<file path="config.mk">
export PLATFORM = asap7
export DESIGN_NAME = mem_port_arbiter
export DESIGN_NICKNAME = d
export VERILOG_FILES = /design/src/rtl/mem_port_arbiter.sv
export SDC_FILE = /design/constraint.sdc
export NUM_CORES = 1
export LEC_CHECK = 0
export BUFFER_PORTS_ARGS = -buffer_cell BUFx2_ASAP7_75t_R
export CORE_ASPECT_RATIO = 0.75
export CORE_MARGIN = 1
export CORE_UTILIZATION = 35
export CORNER = BC
export CTS_CLUSTER_DIAMETER = 15
export DETAILED_ROUTE_END_ITERATION = 10
export PLACE_DENSITY = 0.62
export SYNTH_ARGS = -nofsm -noshare
export SYNTH_HDL_FRONTEND = slang
export SYNTH_SLANG_ARGS = --single-unit
</file>
<file path="constraint.sdc">
# times in ps, capacitances in fF
create_clock -name clk -period 500 [get_ports clk]
set_clock_uncertainty 5 [all_clocks]
set_input_delay 100 -clock clk [delete_from_list [all_inputs] [get_ports clk]]
set_output_delay 100 -clock clk [all_outputs]
set_load 1 [all_outputs]
</file>
<file path="src/rtl/mem_port_arbiter.sv">
// Two-requester memory port arbiter: an instruction fetch port and a data load/store port
// share one memory port, with one transaction outstanding at a time.
//
// state       | meaning
// ------------+------------------------------------------------------------
// S_IDLE      | no transaction; arbitrate and latch the winner's request
// S_ISSUE     | mem_req high with latched we/addr/wdata until mem_ready
// S_WAIT_RESP | read accepted; wait for mem_rvalid to capture read data
module mem_port_arbiter #(
   parameter int STARVE_LIMIT = 4
) (
   input  logic        clk,
   input  logic        reset,
   input  logic        if_req,
   input  logic [31:0] if_addr,
   output logic        if_gnt,
   output logic        if_done,
   output logic [31:0] if_rdata,
   input  logic        d_req,
   input  logic        d_we,
   input  logic [31:0] d_addr,
   input  logic [31:0] d_wdata,
   output logic        d_gnt,
   output logic        d_done,
   output logic [31:0] d_rdata,
   output logic        mem_req,
   output logic        mem_we,
   output logic [31:0] mem_addr,
   output logic [31:0] mem_wdata,
   input  logic        mem_ready,
   input  logic        mem_rvalid,
   input  logic [31:0] mem_rdata,
   output logic        busy
);

   localparam int SW = $clog2(STARVE_LIMIT + 1);
   localparam logic [SW-1:0] LIMIT = SW'(STARVE_LIMIT);

   typedef enum logic [1:0] {
      S_IDLE      = 2'd0,
      S_ISSUE     = 2'd1,
      S_WAIT_RESP = 2'd2
   } state_t;

   state_t        r_state;
   state_t        w_state_nxt;
   logic [SW-1:0] r_streak;
   logic          r_owner_d;
   logic          r_we;
   logic [31:0]   r_addr;
   logic [31:0]   r_wdata;
   logic          r_if_gnt;
   logic          r_d_gnt;
   logic          r_if_done;
   logic          r_d_done;
   logic [31:0]   r_if_rdata;
   logic [31:0]   r_d_rdata;
   logic          w_grant_if;
   logic          w_grant_d;
   logic          w_done;
   logic          w_capture;
   logic          w_issue;

   always_ff @(posedge clk or negedge reset) begin
      if (!reset) r_state <= S_IDLE;
      else        r_state <= w_state_nxt;
   end

   always_comb begin
      w_state_nxt = r_state;
      w_grant_if  = 1'b0;
      w_grant_d   = 1'b0;
      w_done      = 1'b0;
      w_capture   = 1'b0;
      case (r_state)
         S_IDLE: begin
            // Data normally wins; a saturated streak hands the next slot to fetch.
            if (d_req && !(if_req && (r_streak == LIMIT))) begin
               w_grant_d   = 1'b1;
               w_state_nxt = S_ISSUE;
            end else if (if_req) begin
               w_grant_if  = 1'b1;
               w_state_nxt = S_ISSUE;
            end
         end
         S_ISSUE: begin
            if (mem_ready) begin
               if (r_we) begin
                  w_done      = 1'b1;
                  w_state_nxt = S_IDLE;
               end else begin
                  w_state_nxt = S_WAIT_RESP;
               end
            end
         end
         S_WAIT_RESP: begin
            if (mem_rvalid) begin
               w_capture   = 1'b1;
               w_done      = 1'b1;
               w_state_nxt = S_IDLE;
            end
         end
         default: w_state_nxt = S_IDLE;
      endcase
   end

   always_ff @(posedge clk or negedge reset) begin
      if (!reset) begin
         r_streak   <= '0;
         r_owner_d  <= 1'b0;
         r_we       <= 1'b0;
         r_addr     <= '0;
         r_wdata    <= '0;
         r_if_gnt   <= 1'b0;
         r_d_gnt    <= 1'b0;
         r_if_done  <= 1'b0;
         r_d_done   <= 1'b0;
         r_if_rdata <= '0;
         r_d_rdata  <= '0;
      end else begin
         r_if_gnt  <= w_grant_if;
         r_d_gnt   <= w_grant_d;
         r_if_done <= w_done && !r_owner_d;
         r_d_done  <= w_done && r_owner_d;
         if (w_grant_d) begin
            r_owner_d <= 1'b1;
            r_we      <= d_we;
            r_addr    <= d_addr;
            r_wdata   <= d_wdata;
            if (!if_req)               r_streak <= '0;
            else if (r_streak != LIMIT) r_streak <= r_streak + SW'(1);
         end else if (w_grant_if) begin
            r_owner_d <= 1'b0;
            r_we      <= 1'b0;
            r_addr    <= if_addr;
            r_wdata   <= '0;
            r_streak  <= '0;
         end
         if (w_capture) begin
            if (r_owner_d) r_d_rdata  <= mem_rdata;
            else           r_if_rdata <= mem_rdata;
         end
      end
   end

   assign w_issue   = (r_state == S_ISSUE);
   assign mem_req   = w_issue;
   assign mem_we    = w_issue ? r_we    : 1'b0;
   assign mem_addr  = w_issue ? r_addr  : 32'd0;
   assign mem_wdata = w_issue ? r_wdata : 32'd0;
   assign busy      = (r_state != S_IDLE);
   assign if_gnt    = r_if_gnt;
   assign d_gnt     = r_d_gnt;
   assign if_done   = r_if_done;
   assign d_done    = r_d_done;
   assign if_rdata  = r_if_rdata;
   assign d_rdata   = r_d_rdata;

endmodule

</file>
==> metrics.md <==
| Metric | Value |
|---|---|
| Outcome | `finished, final reports clean` |
| Largest net degree at the start of global routing | `73` |
| Peak Freq | `between 2000 and 3000 MHz` |
| Comb pwr share | `around 44%` |
| Slew Limit Fails | `0` |
| Worst vdd ir | `about 0.0053 V` |
| Diode count | `0` |
| Crit path DAT | `about 280 ps` |
| Least-Margin Pin Slew | `roughly 270 ps` |
| Dpl hpwl | `1740 um` |
| Area leader, netlist | `DFFASRHQNx1` |
| CTS tree | `built` |
| Max Cap Violations | `0` |
| PortBufs | `approximately 270` |
| Hold path cells | `1` |
| Adder-Cell Fraction of Synth Area | `0%` |
| Rel. slew slack | `16.8%` |
| Synth cell count leaders | `176 x INVx1, 139 x DFFASRHQNx1, 96 x NOR2x1` |
| Origin of the critical flop-to-flop path | `r_state[1]$_DFFE_PN0P_` |
| Crit end category | `primary output` |
| Cts hold-fix bufs | `0` |
| Post-synth cell types | `24` |
| CTS Buf Count | `17` |
| Post-CTS resize count | `0` |
| Ys flop type | `DFFASRHQNx1` |
| NetSw | `approximately 840 uW` |
| H-tree depth | `4` |
| Post-placement cell area | `approximately 120 um2` |
| Hold WC Path Type | `reg -> reg` |
| GPL Wtd Cong | `approximately 0.55` |
| FFs w/ async S/R, synth | `100%` |
| Core Region | `~280 um2` |
| Worst Slack Setup Final | `113 ps` |
| Die Span Y | `approximately 16 um` |
| Fin nets | `1203` |
| First-pass GRT wire length | `approximately 3700 um` |
| DRC | `0` |
| Clock sinks | `about 140` |
| Worst r2r path cells | `5` |
| Synth area leaders | `DFFASRHQNx1 54%, NOR2x1 8.6%, INVx1 7.9%` |
| Fin crit share | `slightly below 80%` |
| Leakage power total | `~56 nW` |
| CTS root buf | `BUFx4` |
| Final Setup Violations | `0` |
| Worst skew pair latency | `about 62 ps` |
| Detail Route Antenna Nets | `0` |
| Post-synthesis xor/xnor area fraction | `0%` |
| Cell area after synthesis | `approximately 100 um2` |
| Hold endpoint | `r_addr[8]$_DFFE_PN0P_` |
| Ys Warns | `1` |
| Setup TNS | `0 ps` |
| Iter 0 DRT Violations | `between 150 and 200` |
| Initial Utilization | `between 30% and 40%` |
| R2r setup slk | `between 150 and 200 ps` |
| Layout Area Growth over Synthesis | `31.3%` |
| Pwr Density | `around 18000 nW/um2` |
| Worst Path Class, Setup | `reg -> out` |
| I/O pin total | `270` |
| Top cell type's share of synthesized area | `between 50% and 60%` |
| Post-Syn Instances | `between 600 and 700` |
| Fin. Hold Viols | `0` |
| Die W | `~21 um` |
| Compound-cell area share of the yosys netlist | `between 20% and 30%` |
| Crit path required time | `~400 ps` |
| HP Start | `r_addr[8]$_DFFE_PN0P_` |
| Gr usage total | `8.39%` |
| Fin area | `128 um2` |
| Clock power share | `a little under a fifth` |
| Pre-antenna DRT Iters | `3` |
| Synthesized area per cell | `0.143 um2` |
| Post-Route Utilization | `46.6%` |
| Post-CTS Setup Bufs | `0` |
| Fraction of the mapped netlist area in simple logic gates | `between 10% and 20%` |
| Min cycle time layout | `just under 400 ps` |
| Vias per cell | `6.31` |
| Internal | `1.48 mW` |
| Share of cells above drive strength 1 | `roughly 32%` |
| Die area | `350 um2` |
| Flop pwr share | `roughly 37%` |
| Post-Layout Cell Count | `approximately 1200` |
| CTS clk-pin slew, worst paths | `roughly 12 ps` |
| Sw Share | `between 30% and 40%` |
| R2R Path End | `d_rdata[12]$_DFFE_PN0P_` |
| Largest family of logic cells by synthesized area | `compound AO/OA/AOI/OAI gates` |
| Critical path fanouts, max | `slightly above 70` |
| Vias in the first global route | `7075` |
| Placed insts | `between 1000 and 1500` |
| Startpoint types | `register` |
| Routed Wire Length | `around 2400 um` |
| Total gr overflow | `0` |
| Setup WS pre-CTS | `roughly 170 ps` |
| Core Rows | `53` |
| Wire per inst | `~2.0 um` |
| Number of fillers in the final layout | `between 1000 and 1500` |
| RSZ-0062 raised after global routing | `no` |
| Register bit total from synthesis | `around 140` |
| Count leader, synth | `INVx1` |
| Max Root-Sink Buffers | `2` |
| Via Count | `about 7500` |
| Sequential area share after synthesis | `between 50% and 60%` |
metrics by stage:
| step | power [mW] | hold slack (ps) |
|---|---|---|
| global route | 2.41 | 35.9 |
| floorplan | 1.57 | 33.5 |
| finish | 2.32 | 34.9 |
| CTS | 2.33 | 35.1 |
| detailed placement | 1.90 | 34.6 |
| global placement | 1.90 | 34.5 |
flip-flops by register name, indices dropped and copies added (netlist names):
register / count
if_done: 1
r_owner_d: 1
r_we: 1
r_addr: 32
d_rdata: 32
if_gnt: 1
r_wdata: 32
r_state: 2
d_gnt: 1
d_done: 1
r_streak: 3
if_rdata: 32
placed cells by master (no fill, tap or decap):
| cell | synthesis | routed |
|---|---|---|
| AO32x1 | 38 | 38 |
| OA211x2 | 1 | 1 |
| AO32x2 | 1 | 1 |
| NOR2x1 | 96 | 96 |
| BUFx6f | 4 | 2 |
| DFFASRHQNx1 | 139 | 139 |
| AO22x2 | 29 | 29 |
| AND3x1 | 34 | 34 |
| AND4x2 | 0 | 2 |
| OAI21x1 | 1 | 1 |
| NAND2x1 | 4 | 4 |
| OR4x1 | 1 | 1 |
| INVx3 | 0 | 3 |
| INVx5 | 0 | 3 |
| AND2x4 | 2 | 2 |
| BUFx12 | 0 | 2 |
| AO22x1 | 3 | 3 |
| AO21x1 | 67 | 67 |
| BUFx8 | 0 | 3 |
| INVx1 | 176 | 176 |
| TIEHIx1 | 1 | 139 |
| OA31x2 | 1 | 1 |
| BUFx4 | 0 | 1 |
| AND2x2 | 6 | 6 |
| BUFx10 | 0 | 16 |
| INVx4 | 0 | 2 |
| OR3x1 | 1 | 1 |
| AOI22x1 | 32 | 32 |
| BUFx3 | 10 | 6 |
| BUFx2 | 34 | 269 |
layout make-up:
class | instances | area [um2] | share of cell area (%)
timing repair buffer | 276 | 20.4 | 15.9
tap | 106 | 3.09 | 2.41
inverter | 176 | 7.70 | 6.01
clock buffer | 23 | 4.43 | 3.46
sequential | 139 | 52.7 | 41.1
tie | 139 | 6.08 | 4.74
multi-input combinational | 319 | 33.1 | 25.8
clock inverter | 8 | 0.700 | 0.546
layer usage:
layer | global-route usage [%] | wire length [um] | vias up | share of wire, %
M2 | 19.9 | 953 | 3935 | 39
M3 | 13.8 | 967 | 577 | 40
M6 | 0 | 0 | 0 | 0
M7 | 0 | 0 | - | 0
M1 | - | - | 2823 | -
M4 | 5.00 | 349 | 151 | 14
M5 | 3.30 | 150 | 2 | 6.2
power by group through the flow:
stage | Clock, mW | Combinational [mW] | Sequential, mW
global route | 0.450 | 1.08 | 0.880
detailed placement | 0 | 1.03 | 0.877
floorplan | 0 | 0.711 | 0.854
CTS | 0.437 | 1.03 | 0.869
finish | 0.430 | 1.02 | 0.868
global placement | 0 | 1.02 | 0.876
worst max-delay path by stage:
| stage | start | to | slack, ps | cells past startpoint |
|---|---|---|---|---|
| after floorplan | r_state[0]$_DFFE_PN0P_ | mem_addr[10] | 246 | 4 |
| after global placement | r_state[1]$_DFFE_PN0P_ | r_wdata[20]$_DFFE_PN0P_ | 172 | 4 |
| after detailed placement | r_state[1]$_DFFE_PN0P_ | r_wdata[22]$_DFFE_PN0P_ | 171 | 4 |
| after CTS | r_state[1]$_DFFE_PN0P_ | busy | 128 | 3 |
| after global routing | r_state[1]$_DFFE_PN0P_ | busy | 106 | 3 |
| final | r_state[1]$_DFFE_PN0P_ | busy | 113 | 3 |
logic make-up after synthesis:
| group | after synthesis |
|---|---|
| compound gates | 173 |
| buf+inv | 225 |
| other cells | 1 |
| simple gates | 146 |
| flops | 139 |
critical path, stage by stage (launching register included):
cell and delay [ps]:
DFFASRHQNx1 79, AND2x4 46, INVx1 29, BUFx2 21
(Power assumes the default switching activity.)
